## config.mk

```make
export PLATFORM = ihp-sg13g2
export DESIGN_NAME = sobel_frame_ctrl_flat
export DESIGN_NICKNAME = d
export VERILOG_FILES = /design/src/rtl/sobel_frame_ctrl_if.sv /design/src/rtl/sobel_frame_ctrl.sv /design/src/flat_wrapper.sv
export SDC_FILE = /design/constraint.sdc
export NUM_CORES = 1
export LEC_CHECK = 0
export CORE_ASPECT_RATIO = 1.5
export CORE_MARGIN = 24
export CORE_UTILIZATION = 53
export CTS_BUF_LIST = sg13g2_buf_2
export DETAILED_ROUTE_END_ITERATION = 6
export DONT_BUFFER_PORTS = 1
export PLACE_DENSITY = 0.8
export SYNTH_ARGS = -nofsm -noshare
export SYNTH_HDL_FRONTEND = slang
export SYNTH_SLANG_ARGS = --single-unit
```

## constraint.sdc

```tcl
create_clock -name clk -period 1.7 [get_ports clk]
set_clock_uncertainty 0.2 [all_clocks]
set_input_delay 0.34 -clock clk [delete_from_list [all_inputs] [get_ports clk]]
set_output_delay 0.34 -clock clk [all_outputs]
set_load 0.02 [all_outputs]
```

## src/rtl/sobel_frame_ctrl_if.sv

```systemverilog
// Configuration register port between the pixel source / config master and
// the Sobel frame controller. One write strobe per cycle, registered read data.
interface sobel_frame_ctrl_if;
    logic       cfg_we;
    logic [1:0] cfg_addr;
    logic [7:0] cfg_wdata;
    logic [7:0] cfg_rdata;

    modport master (
        output cfg_we,
        output cfg_addr,
        output cfg_wdata,
        input  cfg_rdata
    );

    modport slave (
        input  cfg_we,
        input  cfg_addr,
        input  cfg_wdata,
        output cfg_rdata
    );
endinterface

```

## src/rtl/sobel_frame_ctrl.sv

```systemverilog
// Sobel frame controller: generates the video raster (x, y, vde, syncs), the
// line-buffer rotate strobe and a frame-start pulse, and holds the runtime
// configuration (thresh, overlay_on) so it only changes at frame boundaries.
module sobel_frame_ctrl #(
    parameter int         H_ACTIVE   = 640,
    parameter int         H_FP       = 16,
    parameter int         H_SYNC     = 96,
    parameter int         H_BP       = 48,
    parameter int         V_ACTIVE   = 480,
    parameter int         V_FP       = 10,
    parameter int         V_SYNC     = 2,
    parameter int         V_BP       = 33,
    parameter logic [7:0] THRESH_RST = 8'd32,
    parameter logic       RUN_RST    = 1'b1
) (
    input  logic                clk,
    input  logic                reset_n,
    sobel_frame_ctrl_if.slave   cfg,
    output logic [9:0]          x,
    output logic [9:0]          y,
    output logic                vde,
    output logic                hsync,
    output logic                vsync,
    output logic                end_of_line,
    output logic                frame_start,
    output logic [7:0]          thresh,
    output logic                overlay_on
);

    localparam int H_TOTAL = H_ACTIVE + H_FP + H_SYNC + H_BP;
    localparam int V_TOTAL = V_ACTIVE + V_FP + V_SYNC + V_BP;

    // Raster boundaries as 10-bit constants so every compare is width-matched.
    localparam logic [9:0] H_LAST  = 10'(H_TOTAL - 1);
    localparam logic [9:0] H_ACT   = 10'(H_ACTIVE);
    localparam logic [9:0] HS_BEG  = 10'(H_ACTIVE + H_FP);
    localparam logic [9:0] HS_END  = 10'(H_ACTIVE + H_FP + H_SYNC);
    localparam logic [9:0] V_LAST  = 10'(V_TOTAL - 1);
    localparam logic [9:0] V_ACT   = 10'(V_ACTIVE);
    localparam logic [9:0] VS_BEG  = 10'(V_ACTIVE + V_FP);
    localparam logic [9:0] VS_END  = 10'(V_ACTIVE + V_FP + V_SYNC);

    typedef enum logic [1:0] {
        IDLE     = 2'd0,
        RUN      = 2'd1,
        STOPPING = 2'd2
    } state_t;

    state_t     state;
    logic [9:0] hcnt;
    logic [9:0] vcnt;

    logic       run_q;
    logic [7:0] thresh_stg;
    logic       overlay_stg;

    logic       active;
    logic       h_last;
    logic       v_last;
    logic       frame_wrap;
    logic       fs_next;
    logic       copy_cfg;
    logic       pending;

    // Frame-level decode of the current counter/state values.
    always_comb begin
        active     = (state != IDLE);
        h_last     = (hcnt == H_LAST);
        v_last     = (vcnt == V_LAST);
        frame_wrap = h_last && v_last;
        // The edge that registers frame_start is the edge that loads the live
        // configuration, so both become visible in the same cycle.
        fs_next    = active && (hcnt == '0) && (vcnt == '0);
        copy_cfg   = (state == IDLE) || fs_next;
        pending    = (thresh_stg != thresh) || (overlay_stg != overlay_on);
    end

    // Sequencer: run/stop state, raster counters and registered raster outputs.
    always_ff @(posedge clk or negedge reset_n) begin
        if (!reset_n) begin
            state       <= IDLE;
            hcnt        <= '0;
            vcnt        <= '0;
            x           <= '0;
            y           <= '0;
            vde         <= 1'b0;
            hsync       <= 1'b1;
            vsync       <= 1'b1;
            end_of_line <= 1'b0;
            frame_start <= 1'b0;
        end else begin
            // NOTE: non-blocking assignments throughout so every output below
            // decodes the pre-edge hcnt/vcnt/state, giving a uniform 1-cycle lag.
            x           <= active ? hcnt : '0;
            y           <= active ? vcnt : '0;
            vde         <= active && (hcnt < H_ACT) && (vcnt < V_ACT);
            hsync       <= !(active && (hcnt >= HS_BEG) && (hcnt < HS_END));
            vsync       <= !(active && (vcnt >= VS_BEG) && (vcnt < VS_END));
            end_of_line <= active && h_last && (vcnt < V_ACT);
            frame_start <= fs_next;

            if (!active) begin
                hcnt <= '0;
                vcnt <= '0;
            end else if (h_last) begin
                hcnt <= '0;
                vcnt <= v_last ? '0 : vcnt + 10'd1;
            end else begin
                hcnt <= hcnt + 10'd1;
            end

            case (state)
                IDLE: begin
                    if (run_q) state <= RUN;
                end
                RUN: begin
                    if (!run_q) state <= STOPPING;
                end
                STOPPING: begin
                    // Re-arming before the wrap keeps the raster seamless;
                    // otherwise the frame completes and the raster parks.
                    if (run_q)           state <= RUN;
                    else if (frame_wrap) state <= IDLE;
                end
                default: state <= IDLE;
            endcase
        end
    end

    // Register port: staging registers, run bit and registered read data.
    always_ff @(posedge clk or negedge reset_n) begin
        if (!reset_n) begin
            thresh_stg    <= THRESH_RST;
            overlay_stg   <= 1'b0;
            run_q         <= RUN_RST;
            cfg.cfg_rdata <= '0;
        end else begin
            if (cfg.cfg_we) begin
                case (cfg.cfg_addr)
                    2'd0:    thresh_stg  <= cfg.cfg_wdata;
                    2'd1:    overlay_stg <= cfg.cfg_wdata[0];
                    2'd2:    run_q       <= cfg.cfg_wdata[0];
                    default: ;
                endcase
            end

            // Read data samples the pre-edge registers, so a same-cycle
            // write and read of one address returns the old value.
            case (cfg.cfg_addr)
                2'd0:    cfg.cfg_rdata <= thresh_stg;
                2'd1:    cfg.cfg_rdata <= {7'b0, overlay_stg};
                2'd2:    cfg.cfg_rdata <= {7'b0, run_q};
                default: cfg.cfg_rdata <= {6'b0, pending, active};
            endcase
        end
    end

    // Live configuration: follows staging continuously while idle, otherwise
    // only at the frame_start edge so one frame never mixes two settings.
    always_ff @(posedge clk or negedge reset_n) begin
        if (!reset_n) begin
            thresh     <= THRESH_RST;
            overlay_on <= 1'b0;
        end else if (copy_cfg) begin
            thresh     <= thresh_stg;
            overlay_on <= overlay_stg;
        end
    end

endmodule
```

## src/flat_wrapper.sv

```systemverilog
// flat-port wrapper written by rule: the top's interface ports become plain ports
module sobel_frame_ctrl_flat 
#(
    parameter int         H_ACTIVE   = 640,
    parameter int         H_FP       = 16,
    parameter int         H_SYNC     = 96,
    parameter int         H_BP       = 48,
    parameter int         V_ACTIVE   = 480,
    parameter int         V_FP       = 10,
    parameter int         V_SYNC     = 2,
    parameter int         V_BP       = 33,
    parameter logic [7:0] THRESH_RST = 8'd32,
    parameter logic       RUN_RST    = 1'b1
)
  (clk, reset_n, x, y, vde, hsync, vsync, end_of_line, frame_start, thresh, overlay_on, cfg_cfg_we, cfg_cfg_addr, cfg_cfg_wdata, cfg_cfg_rdata);
  sobel_frame_ctrl_if cfg_i ();
  input  logic clk;
  input  logic reset_n;
  output logic [9:0] x;
  output logic [9:0] y;
  output logic vde;
  output logic hsync;
  output logic vsync;
  output logic end_of_line;
  output logic frame_start;
  output logic [7:0] thresh;
  output logic overlay_on;
  input wire logic [$bits(cfg_i.cfg_we)-1:0] cfg_cfg_we;
  input wire logic [$bits(cfg_i.cfg_addr)-1:0] cfg_cfg_addr;
  input wire logic [$bits(cfg_i.cfg_wdata)-1:0] cfg_cfg_wdata;
  output wire logic [$bits(cfg_i.cfg_rdata)-1:0] cfg_cfg_rdata;
  assign cfg_i.cfg_we = cfg_cfg_we;
  assign cfg_i.cfg_addr = cfg_cfg_addr;
  assign cfg_i.cfg_wdata = cfg_cfg_wdata;
  assign cfg_cfg_rdata = cfg_i.cfg_rdata;
  sobel_frame_ctrl #(.H_ACTIVE(H_ACTIVE), .H_FP(H_FP), .H_SYNC(H_SYNC), .H_BP(H_BP), .V_ACTIVE(V_ACTIVE), .V_FP(V_FP), .V_SYNC(V_SYNC), .V_BP(V_BP), .THRESH_RST(THRESH_RST), .RUN_RST(RUN_RST)) u_core (.clk(clk), .reset_n(reset_n), .cfg(cfg_i), .x(x), .y(y), .vde(vde), .hsync(hsync), .vsync(vsync), .end_of_line(end_of_line), .frame_start(frame_start), .thresh(thresh), .overlay_on(overlay_on));
endmodule
```

==> results of run 1 <==
## cell usage in the layout, fill, tap and decap left out
cell,synthesis,final
mux4_1,1,1
dfrbpq_1,74,74
o21ai_1,9,9
xnor2_1,10,10
nor2_1,25,25
nor4_2,1,1
inv_1,10,16
buf_1,7,16
nor3_1,7,7
buf_2,1,17
nand4_1,16,16
nand2b_1,1,1
nand2_1,12,12
and3_1,2,2
and2_1,24,24
nand3_1,12,12
nand3b_1,4,4
nor2b_1,1,1
xor2_1,7,7
and4_1,4,4
dlygate4sd3_1,0,14
nor4_1,6,6
nor3_2,1,1
buf_4,4,2
or2_1,2,2
mux2_1,21,21
a21oi_1,7,7
## cell families after synthesis
logic type	after synthesis
XOR/XNOR	17
flip-flops	74
AO/OA/AOI/OAI	16
AND/OR/NAND/NOR	118
multiplexers	22
buffers and inverters	24
## cells in the mapped netlist
cell / number / area (sq um)
or2_1: 2 / 18.1
dfrbpq_1: 74 / 3630
nor4_2: 1 / 21.8
nand2_1: 12 / 87.1
a21oi_1: 7 / 63.5
and2_1: 24 / 218
o21ai_1: 9 / 81.6
buf_1: 7 / 50.8
nor2b_1: 1 / 9.07
xor2_1: 7 / 102
and3_1: 2 / 25.4
nor3_1: 7 / 63.5
buf_8: 2 / 47.2
mux2_1: 21 / 381
nand4_1: 16 / 174
nand3b_1: 4 / 50.8
nor3_2: 1 / 16.3
mux4_1: 1 / 38.1
nand3_1: 12 / 109
buf_4: 4 / 58.1
nor4_1: 6 / 65.3
xnor2_1: 10 / 145
buf_2: 1 / 9.07
and4_1: 4 / 58.1
inv_1: 10 / 54.4
nand2b_1: 1 / 9.07
nor2_1: 25 / 181
## timing repair
action | CTS | global route
resized for setup | 0 | 0
endpoints found under the setup margin | 0 | 0
hold endpoints to repair | 87 | 74
## per-layer routing
layer | vias to the layer above | part of all wire, %
Metal1 | 1069 | -
Metal2 | 895 | 58
Metal3 | 44 | 40
Metal4 | 0 | 1.9
Metal5 | - | 0
## per-stage QoR
step	std cells	instance area, sq um	worst slack, ps	util, %
after floorplan	271	5760	340	-
after global placement	275	5740	223	54.2
after detailed placement	275	5740	188	54.2
after CTS	312	6160	150	58.1
after global routing	312	6160	28.9	58.1
final	312	6160	150	58.1
## worst max path at each step
| stage | startpoint | end | depth (start not counted) |
|---|---|---|---|
| CTS | u_core.vcnt[3]$_DFFE_PN0P_ | u_core.thresh[1]$_DFFE_PN0P_ | 5 |
| floorplan | u_core.hcnt[0]$_DFF_PN0_ | u_core.vcnt[8]$_DFFE_PN0P_ | 5 |
| finish | u_core.vcnt[3]$_DFFE_PN0P_ | u_core.thresh[1]$_DFFE_PN0P_ | 5 |
| global route | u_core.hcnt[4]$_DFF_PN0_ | u_core.thresh[2]$_DFFE_PN0P_ | 5 |
| detailed placement | u_core.vcnt[3]$_DFFE_PN0P_ | u_core.overlay_on$_DFFE_PN0P_ | 5 |
| global placement | u_core.hcnt[0]$_DFF_PN0_ | u_core.vcnt[5]$_DFFE_PN0P_ | 6 |
## power groups by stage
stage / clock network (W) / registers (W) / logic, W
final: 0.000568 / 0.00296 / 0.000479
after global routing: 0.000653 / 0.00299 / 0.000535
after CTS: 0.000590 / 0.00297 / 0.000480
after detailed placement: 0 / 0.00301 / 0.000460
after global placement: 0 / 0.00300 / 0.000441
after floorplan: 0 / 0.00293 / 0.000387
## worst reg2reg max path, stage delays in order (launching register included)
cell,delay [ps]
dfrbpq_1,260
nor4_2,150
nand4_1,170
o21ai_1,190
buf_1,250
mux2_1,210
## flip-flops by register name, summed over array words and instances, names as in the netlist
| register | count |
|---|---|
| u_core.hsync | 1 |
| u_core.vde | 1 |
| u_core.vsync | 1 |
| u_core.cfg.cfg_rdata | 8 |
| u_core.thresh | 8 |
| u_core.run_q | 1 |
| u_core.end_of_line | 1 |
| u_core.x | 10 |
| u_core.overlay_stg | 1 |
| u_core.frame_start | 1 |
| u_core.thresh_stg | 8 |
| u_core.overlay_on | 1 |
| u_core.y | 10 |
| u_core.hcnt | 10 |
| u_core.state | 2 |
| u_core.vcnt | 10 |
## cell type report
class	instances	area [sq um]
Timing Repair Buffer	32	374
Inverter	10	54.4
Clock inverter	6	32.7
Fill cell	526	4440
Multi-Input combinational cell	173	1920
Clock buffer	17	154
Sequential cell	74	3630
==> results.sh, run 1 <==
export IMPL_status="complete, but fails checks"
export IMPL_violations="negative hold slack, max-fanout violations"
export IMPL_maxCapViolCount=0
export IMPL_final_layout_size_suffix_gt1_share_pct=6.73
export IMPL_finalWirelength_mm=9.27
export IMPL_place_gp_congestion=0.514
export IMPL_timing_hold_violations_final=74
export IMPL_drv_fanout=1
export IMPL_p_leak_nw=313
export IMPL_cp_num_buf_inv=1
export IMPL_ys_seq_area_share_pct=62.9
export IMPL_htree_levels=4
export IMPL_taps=0
export IMPL_pwr_share_clk_pct=14.2
export IMPL_cts_made_buffers=17
export IMPL_routedLengthmetal2_mm=5.36
export IMPL_start_util_pct=54.4
export IMPL_port_buffer_count=0
export IMPL_grt_first_pass_wirelength_mm=14.6
export IMPL_fmax_mhz=645
export IMPL_critical_path_max_stage_delay_ps=260
export IMPL_grt_busiest_layer="Metal2"
export IMPL_crit_family="simple AND/OR/NAND/NOR gates"
export IMPL_period_needed_ps=1550
export IMPL_tightestPinTransition_ps=289
export IMPL_dr_wl_metal3_mm=3.73
export IMPL_tritoncts="built"
export IMPL_die_width_um=133
export IMPL_num_io_pins=55
export IMPL_finalMaxSlewViolations=0
export IMPL_reg2reg_setup_slack_ps=150
export IMPL_yosys_area_share_simple_pct=19.2
export IMPL_cts_setup_buffers=0
export IMPL_synth_cell_area_sq_um=5760
export IMPL_synthXorXnorAreaFrac_pct=4.28
export IMPL_arrival_ps=1560
export IMPL_first_global_vias=2046
export IMPL_vias_per_cell=6.44
export IMPL_setup_viol=0
export IMPL_slowest_stage="dfrbpq_1"
export IMPL_path_class="reg -> reg"
export IMPL_p_per_area_nw_per_um2=651
export IMPL_core_area_sq_um=10600
export IMPL_rows=33
export IMPL_switching_share_pct=20.9
export IMPL_synth_compound_area_share_pct=2.52
export IMPL_grtUsageTotal_pct=5.75
export IMPL_drtIter0Drc=141
export IMPL_relSlewSlack_pct=88.5
export IMPL_reg2reg_to="u_core.thresh[1]$_DFFE_PN0P_"
export IMPL_rr_worst_depth=5
export IMPL_dr_pass1_iters=4
export IMPL_dr_wl_metal4_um=173
export IMPL_fin_crit_sh_pct=91.2
export IMPL_grtUsagemetal2_pct=16.0
export IMPL_syn_to_final_growth_pct=6.86
export IMPL_grtUsagemetal4_pct=0
export IMPL_peakVddDrop_v=0.00699
export IMPL_dieArea_sq_um=23400
export IMPL_hold_buffers=14
export IMPL_ant_nets=0
export IMPL_grt_overflow=0
export IMPL_dp_hpwl_mm=6.61
export IMPL_clk_pin_slew_worst_paths_ps=70
export IMPL_clock_latency_ps=330
export IMPL_r2r_start="u_core.vcnt[3]$_DFFE_PN0P_"
export IMPL_p_int_w=0.00317
export IMPL_use_metal3_pct=7.92
export IMPL_nets=321
export IMPL_cp_required_ps=1710
export IMPL_die_h_um=176
export IMPL_cts_buffer_depth=2
export IMPL_hp_class="in -> async"
export IMPL_drc=0
export IMPL_synth_comb_area_leader="simple AND/OR/NAND/NOR gates"
export IMPL_n_antenna_cell=0
export IMPL_tns_ps=0
export IMPL_power_switching_w=0.000839
export IMPL_root_buffer="buf_2"
export IMPL_vias=2008
export IMPL_finalPower_w=0.00401
export IMPL_synth_cell_types=27
export IMPL_hold_slack_ps=-83.7
export IMPL_worstSetupStartpointType="flip-flop"
export IMPL_cts_sinks=74
export IMPL_synth_mux_area_share_pct=7.27
export IMPL_rsz0062_at_grt="no"
export IMPL_pwr_share_comb_pct=12.0
export IMPL_crit_path_end_kind="flip-flop"
export IMPL_crit_fanout=8
export IMPL_syn_inst=271
export IMPL_sequentialPowerShare_pct=73.9
export IMPL_yosys_warnings=1
export IMPL_grt_max_degree=75
export IMPL_synthesis_nets=284
export IMPL_route_detailed_wl_per_inst_um=29.7
export IMPL_synth_avg_cell_area_sq_um=21.3
export IMPL_synth_seq_cells=74
export IMPL_cp_cell_sequence="nor4_2, nand4_1, o21ai_1, buf_1, mux2_1"
export IMPL_antenna_found_initial=0
Power figures use the tool's default switching activity.
==> run 2, diff against run 1 <==
Settings changed: CAP_MARGIN set to 20, CELL_PAD_IN_SITES_DETAIL_PLACEMENT set to 2, CELL_PAD_IN_SITES_GLOBAL_PLACEMENT set to 2, CORE_UTILIZATION 53 to 44, PLACE_DENSITY 0.8 to 0.9, RECOVER_POWER set to 25.
==> run 2 against run 1 <==
- clock power up 1%
- cell count grew 0.32%
- die area grew 14%
- the run still ends with negative hold slack, max-fanout violations unresolved
- highest routed layer unchanged
- largest power group unchanged
- worst setup slack lost 1.2 ps
==> results.sh, run 2 (same netlist as run 1, synthesis figures left out) <==
export IMPL_status="complete, but fails checks"
export IMPL_violations="negative hold slack, max-fanout violations"
export IMPL_startpoint="u_core.hcnt[1]$_DFF_PN0_"
export IMPL_critical_path_max_stage_delay_ps=270
export IMPL_vias=2109
export IMPL_post_dp_cell_area_sq_um=5740
export IMPL_worstSetupStartpointType="flip-flop"
export IMPL_relSlewSlack_pct=88.0
export IMPL_syn_to_final_growth_pct=6.96
export IMPL_setup_viol=0
export IMPL_cts_sinks=74
export IMPL_start_util_pct=45.5
export IMPL_path_class="reg -> reg"
export IMPL_final_common_cell="dfrbpq_1"
export IMPL_first_global_vias=2276
export IMPL_rsz0062_at_grt="no"
export IMPL_cp_common_cell="buf_1"
export IMPL_place_gp_congestion=0.521
export IMPL_routedLengthmetal2_mm=6.76
export IMPL_finalMaxSlewViolations=0
export IMPL_r2r_start="u_core.hcnt[1]$_DFF_PN0_"
export IMPL_p_int_w=0.00317
export IMPL_grt_first_pass_wirelength_mm=17.6
export IMPL_power_switching_w=0.000886
export IMPL_die_h_um=188
export IMPL_switching_share_pct=21.8
export IMPL_route_detailed_wl_per_inst_um=35.7
export IMPL_root_buffer="buf_2"
export IMPL_port_buffer_count=0
export IMPL_vias_per_cell=6.74
export IMPL_grt_max_degree=75
export IMPL_drtIter0Drc=145
export IMPL_hold_buffers=14
export IMPL_maxCapViolCount=0
export IMPL_pre_cts_slack_ps=87.4
export IMPL_ant_nets=0
export IMPL_timing_hold_violations_final=74
export IMPL_fin_crit_sh_pct=91.3
export IMPL_core_area_sq_um=12700
export IMPL_clock_latency_ps=330
export IMPL_drc=0
export IMPL_dr_pass1_iters=4
export IMPL_pwr_share_comb_pct=12.7
export IMPL_taps=0
export IMPL_peakVddDrop_v=0.00989
export IMPL_cts_buffer_depth=2
export IMPL_hold_slack_ps=-93.4
export IMPL_tightestPinTransition_ps=302
export IMPL_slowest_stage="dfrbpq_1"
export IMPL_dr_wl_metal3_mm=4.19
export IMPL_sequentialPowerShare_pct=73.2
export IMPL_dp_hpwl_mm=7.61
export IMPL_grtUsageTotal_pct=6.20
export IMPL_antenna_found_initial=0
export IMPL_crit_path_end_kind="flip-flop"
export IMPL_finalWirelength_mm=11.2
export IMPL_n_antenna_cell=0
export IMPL_cts_setup_buffers=0
export IMPL_htree_levels=4
export IMPL_fmax_mhz=645
export IMPL_p_leak_nw=433
export IMPL_dieArea_sq_um=26600
export IMPL_final_layout_size_suffix_gt1_share_pct=6.71
export IMPL_tritoncts="built"
export IMPL_grt_overflow=0
export IMPL_nets=322
export IMPL_clk_pin_slew_worst_paths_ps=70
export IMPL_p_per_area_nw_per_um2=658
export IMPL_crit_fanout=6
export IMPL_cp_cell_sequence="and4_1, nand4_1, buf_1, buf_1, o21ai_1, a21oi_1"
export IMPL_rows=36
export IMPL_pwr_share_clk_pct=14.2
export IMPL_setup_ws_ps=148
export IMPL_num_io_pins=55
export IMPL_period_needed_ps=1550
export IMPL_cp_required_ps=1720
export IMPL_cts_made_buffers=17
export IMPL_fin_area_sq_um=6160
export IMPL_hp_class="in -> async"
export IMPL_final_cell_mix="dfrbpq_1 (74), nor2_1 (25), and2_1 (24)"
export IMPL_utilization_pct=48.6
export IMPL_dr_wl_metal4_um=237
export IMPL_drv_fanout=1
export IMPL_die_width_um=141
export IMPL_tns_ps=0
export IMPL_arrival_ps=1570
[run 2: changes by cell type in the layout (fill, tap and decap cells not counted)]
cell	delta
buf_1	+2
buf_4	-2
nor4_2	+1
buf_2	+1
nor4_1	-1
[run 2: power groups by stage]
| stage | Clock [W] | Sequential (W) | Combinational [W] |
|---|---|---|---|
| after global routing | 0.000663 | 0.00300 | 0.000566 |
| after CTS | 0.000592 | 0.00297 | 0.000504 |
| after global placement | 0 | 0.00300 | 0.000442 |
| after floorplan | 0 | 0.00293 | 0.000387 |
| after detailed placement | 0 | 0.00301 | 0.000476 |
| final | 0.000574 | 0.00297 | 0.000514 |
[run 2: layer usage]
layer | global-route usage (%) | vias up | share of wire, %
Metal1 | - | 1074 | -
Metal5 | 0 | - | 0
Metal3 | 7.87 | 40 | 37
Metal4 | 0 | 0 | 2.1
Metal2 | 18.0 | 995 | 60
[run 2: metrics by stage]
step	cells	hold slack, ps	total power, W
3_5_place_dp	276	59.8	0.00348
4_1_cts	313	-85.0	0.00407
6_report	313	-93.4	0.00406
2_1_floorplan	271	38.7	0.00331
3_3_place_gp	276	49.0	0.00344
5_1_grt	313	-134	0.00423
[run 2: final timing paths]
path / endpoint / cells past startpoint / slack [ps]
max in group asynchronous: u_core.y[3]$_DFF_PN0_ / 0 / 1340
setup reg to reg: u_core.vcnt[1]$_DFFE_PN0P_ / 6 / 150
setup / recovery: u_core.vcnt[1]$_DFFE_PN0P_ / 6 / 150
min in group clk: u_core.state[0]$_DFFE_PN0P_ / 1 / 70
hold reg to reg: u_core.state[0]$_DFFE_PN0P_ / 1 / 70
hold / removal: u_core.thresh_stg[2]$_DFFE_PN0P_ / 0 / -90
[run 2: timing repair]
item,CTS,global route
hold endpoints to repair,87,74
setup endpoints to repair,0,8
resized for setup,0,2
[run 2: critical path, delay by kind of cell (launching register included)]
family / cells / cell delay [ps]
and+or+nand+nor: 2 / 440
buffers and inverters: 2 / 320
AOI/OAI and AO/OA: 2 / 210
DFF: 1 / 270
[run 2: layout make-up]
cell class	count	area (sq um)
Timing Repair Buffer	33	368
Inverter	10	54.4
Fill cell	761	6510
Sequential cell	74	3630
Multi-Input combinational cell	173	1930
Clock buffer	17	154
Clock inverter	6	32.7
==> run 3, diff against run 2 <==
Settings changed: CORE_UTILIZATION 44 to 43, PLACE_DENSITY 0.9 to 0.89.
==> run 3 against run 2 <==
- clock power hardly changed
- wire length is 2.4% lower
- cell count is 1.3% higher
- the run ends with max-fanout violations unresolved
- critical path type is now in -> async
- critical endpoint is now u_core.thresh[5]$_DFFE_PN1P_
- register-to-register slack hardly changed
- non-clock buffer count is 4 higher
==> results.sh, run 3 (same netlist as run 1, synthesis figures left out) <==
export IMPL_status="complete, but fails checks"
export IMPL_violations="max-fanout violations"
export IMPL_dr_pass1_iters=4
export IMPL_drc=0
export IMPL_taps=0
export IMPL_route_detailed_wl_per_inst_um=34.4
export IMPL_timing_hold_violations_final=0
export IMPL_dp_hpwl_mm=7.57
export IMPL_min_path_cells=1
export IMPL_placed_cells=277
export IMPL_rsz0062_at_grt="no"
export IMPL_htree_levels=4
export IMPL_relSlewSlack_pct=80.2
export IMPL_setup_viol=0
export IMPL_cts_buffer_depth=2
export IMPL_cts_sinks=74
export IMPL_first_global_vias=2248
export IMPL_fillers=769
export IMPL_finalMaxSlewViolations=0
export IMPL_critical_path_max_stage_delay_ps=420
export IMPL_top_layer_used="Metal4"
export IMPL_crit_path_end_kind="asynchronous set/reset pin"
export IMPL_final_layout_size_suffix_gt1_share_pct=6.62
export IMPL_hp_class="reg -> reg"
export IMPL_dieArea_sq_um=27000
export IMPL_slowest_stage="buf_4"
export IMPL_n_antenna_cell=0
export IMPL_ant_nets=0
export IMPL_cp_cell_sequence="dlygate4sd3_1, buf_2, buf_4"
export IMPL_reg2reg_setup_slack_ps=150
export IMPL_peakVddDrop_v=0.00744
export IMPL_reg2reg_to="u_core.thresh[3]$_DFFE_PN0P_"
export IMPL_crit_fanout=39
export IMPL_grt_overflow=0
export IMPL_cp_required_ps=1630
export IMPL_fin_crit_sh_pct=94.5
export IMPL_start_util_pct=45.0
export IMPL_syn_to_final_growth_pct=7.40
export IMPL_drv_fanout=3
export IMPL_tns_ps=0
export IMPL_num_io_pins=55
export IMPL_nets=326
export IMPL_rr_worst_depth=5
export IMPL_tightestPinTransition_ps=495
export IMPL_seq_area_sq_um=3630
export IMPL_drtIter0Drc=115
export IMPL_min_delay_start="u_core.run_q$_DFFE_PN1P_"
export IMPL_worstSetupStartpointType="input pin"
export IMPL_die_h_um=190
export IMPL_grtUsageTotal_pct=5.68
export IMPL_vias_per_cell=6.67
export IMPL_antenna_found_initial=0
export IMPL_grt_first_pass_wirelength_mm=16.6
export IMPL_port_buffer_count=0
export IMPL_vias=2113
export IMPL_dr_wl_metal4_um=97
export IMPL_finalWirelength_mm=10.9
export IMPL_core_area_sq_um=12800
export IMPL_dr_wl_metal3_mm=4.42
export IMPL_place_gp_congestion=0.504
export IMPL_p_leak_nw=439
export IMPL_fmax_mhz=623
export IMPL_multi_input_area_sq_um=1920
export IMPL_path_class="in -> async"
export IMPL_final_cell_mix="dfrbpq_1 (74), nor2_1 (25), and2_1 (24)"
export IMPL_r2r_start="u_core.vcnt[3]$_DFFE_PN0P_"
export IMPL_period_needed_ps=1610
export IMPL_tritoncts="built"
export IMPL_arrival_ps=1540
export IMPL_root_buffer="buf_2"
export IMPL_routedLengthmetal2_mm=6.39
export IMPL_die_width_um=143
export IMPL_final_cell_count_no_fill=317
export IMPL_final_common_cell="dfrbpq_1"
export IMPL_cts_made_buffers=17
export IMPL_p_per_area_nw_per_um2=658
export IMPL_rows=36
export IMPL_clock_latency_ps=340
export IMPL_worstHoldEndpoint="u_core.state[0]$_DFFE_PN0P_"
export IMPL_grt_max_degree=75
export IMPL_maxCapViolCount=0
export IMPL_clk_pin_slew_worst_paths_ps=60
-- run 3: cell count changes in the layout (fill, tap and decap cells not counted), sizes merged --
| cell | change |
|---|---|
| buf | +4 |
-- run 3: worst max path at each step --
| stage | startpoint | to | slack (ps) | cells after the start |
|---|---|---|---|---|
| 6_report | reset_n | u_core.thresh[5]$_DFFE_PN1P_ | 90 | 3 |
| 5_1_grt | u_core.vcnt[0]$_DFFE_PN0P_ | u_core.thresh[3]$_DFFE_PN0P_ | 20 | 5 |
| 4_1_cts | u_core.hcnt[1]$_DFF_PN0_ | u_core.vcnt[4]$_DFFE_PN0P_ | 70 | 6 |
| 3_5_place_dp | u_core.hcnt[1]$_DFF_PN0_ | u_core.vcnt[4]$_DFFE_PN0P_ | 100 | 6 |
| 3_3_place_gp | u_core.hcnt[1]$_DFF_PN0_ | u_core.vcnt[1]$_DFFE_PN0P_ | 120 | 6 |
| 2_1_floorplan | u_core.hcnt[0]$_DFF_PN0_ | u_core.vcnt[8]$_DFFE_PN0P_ | 340 | 5 |
-- run 3: stage by stage --
step / hold WS, ps / power, W / util, % / cell area [sq um] / setup slack [ps]
3_3_place_gp: 54.6 / 0.00346 / 44.9 / 5740 / 119
5_1_grt: 77.5 / 0.00424 / 48.3 / 6190 / 15.5
3_5_place_dp: 67.5 / 0.00350 / 44.9 / 5740 / 96.5
2_1_floorplan: 38.7 / 0.00331 / - / 5760 / 340
4_1_cts: -87.9 / 0.00407 / 48.0 / 6140 / 70.5
6_report: 77.1 / 0.00407 / 48.3 / 6190 / 94.3
-- run 3: critical path: cells and delay by family --
kind,cells,cell delay [ps]
buf+inv,3,1180
-- run 3: repair_timing --
| action | CTS | global route |
|---|---|---|
| gates resized for setup | 0 | 0 |
| hold buffers | 13 | 3 |
| setup buffers | 0 | 1 |
| setup endpoints to repair | 0 | 1 |
| endpoints found under the hold margin | 87 | 39 |
-- run 3: area by class of cell --
class | instances | share of cell area [%]
sequential | 74 | 58.6
multi-input combinational | 173 | 31.0
timing repair buffer | 37 | 6.54
clock buffer | 17 | 2.49
inverter | 10 | 0.880
clock inverter | 6 | 0.528
-- run 3: layer usage --
metal / GRT usage (%) / vias up
Metal4: 0 / 0
Metal2: 15.4 / 1011
Metal1: - / 1083
Metal5: 0 / -
Metal3: 8.05 / 19
-- run 3: power breakdown --
| group | internal, W | total, W | switching, W |
|---|---|---|---|
| Combinational | 0.000278 | 0.000534 | 0.000257 |
| Sequential | 0.00269 | 0.00297 | 0.000278 |
| Clock | 0.000205 | 0.000573 | 0.000368 |
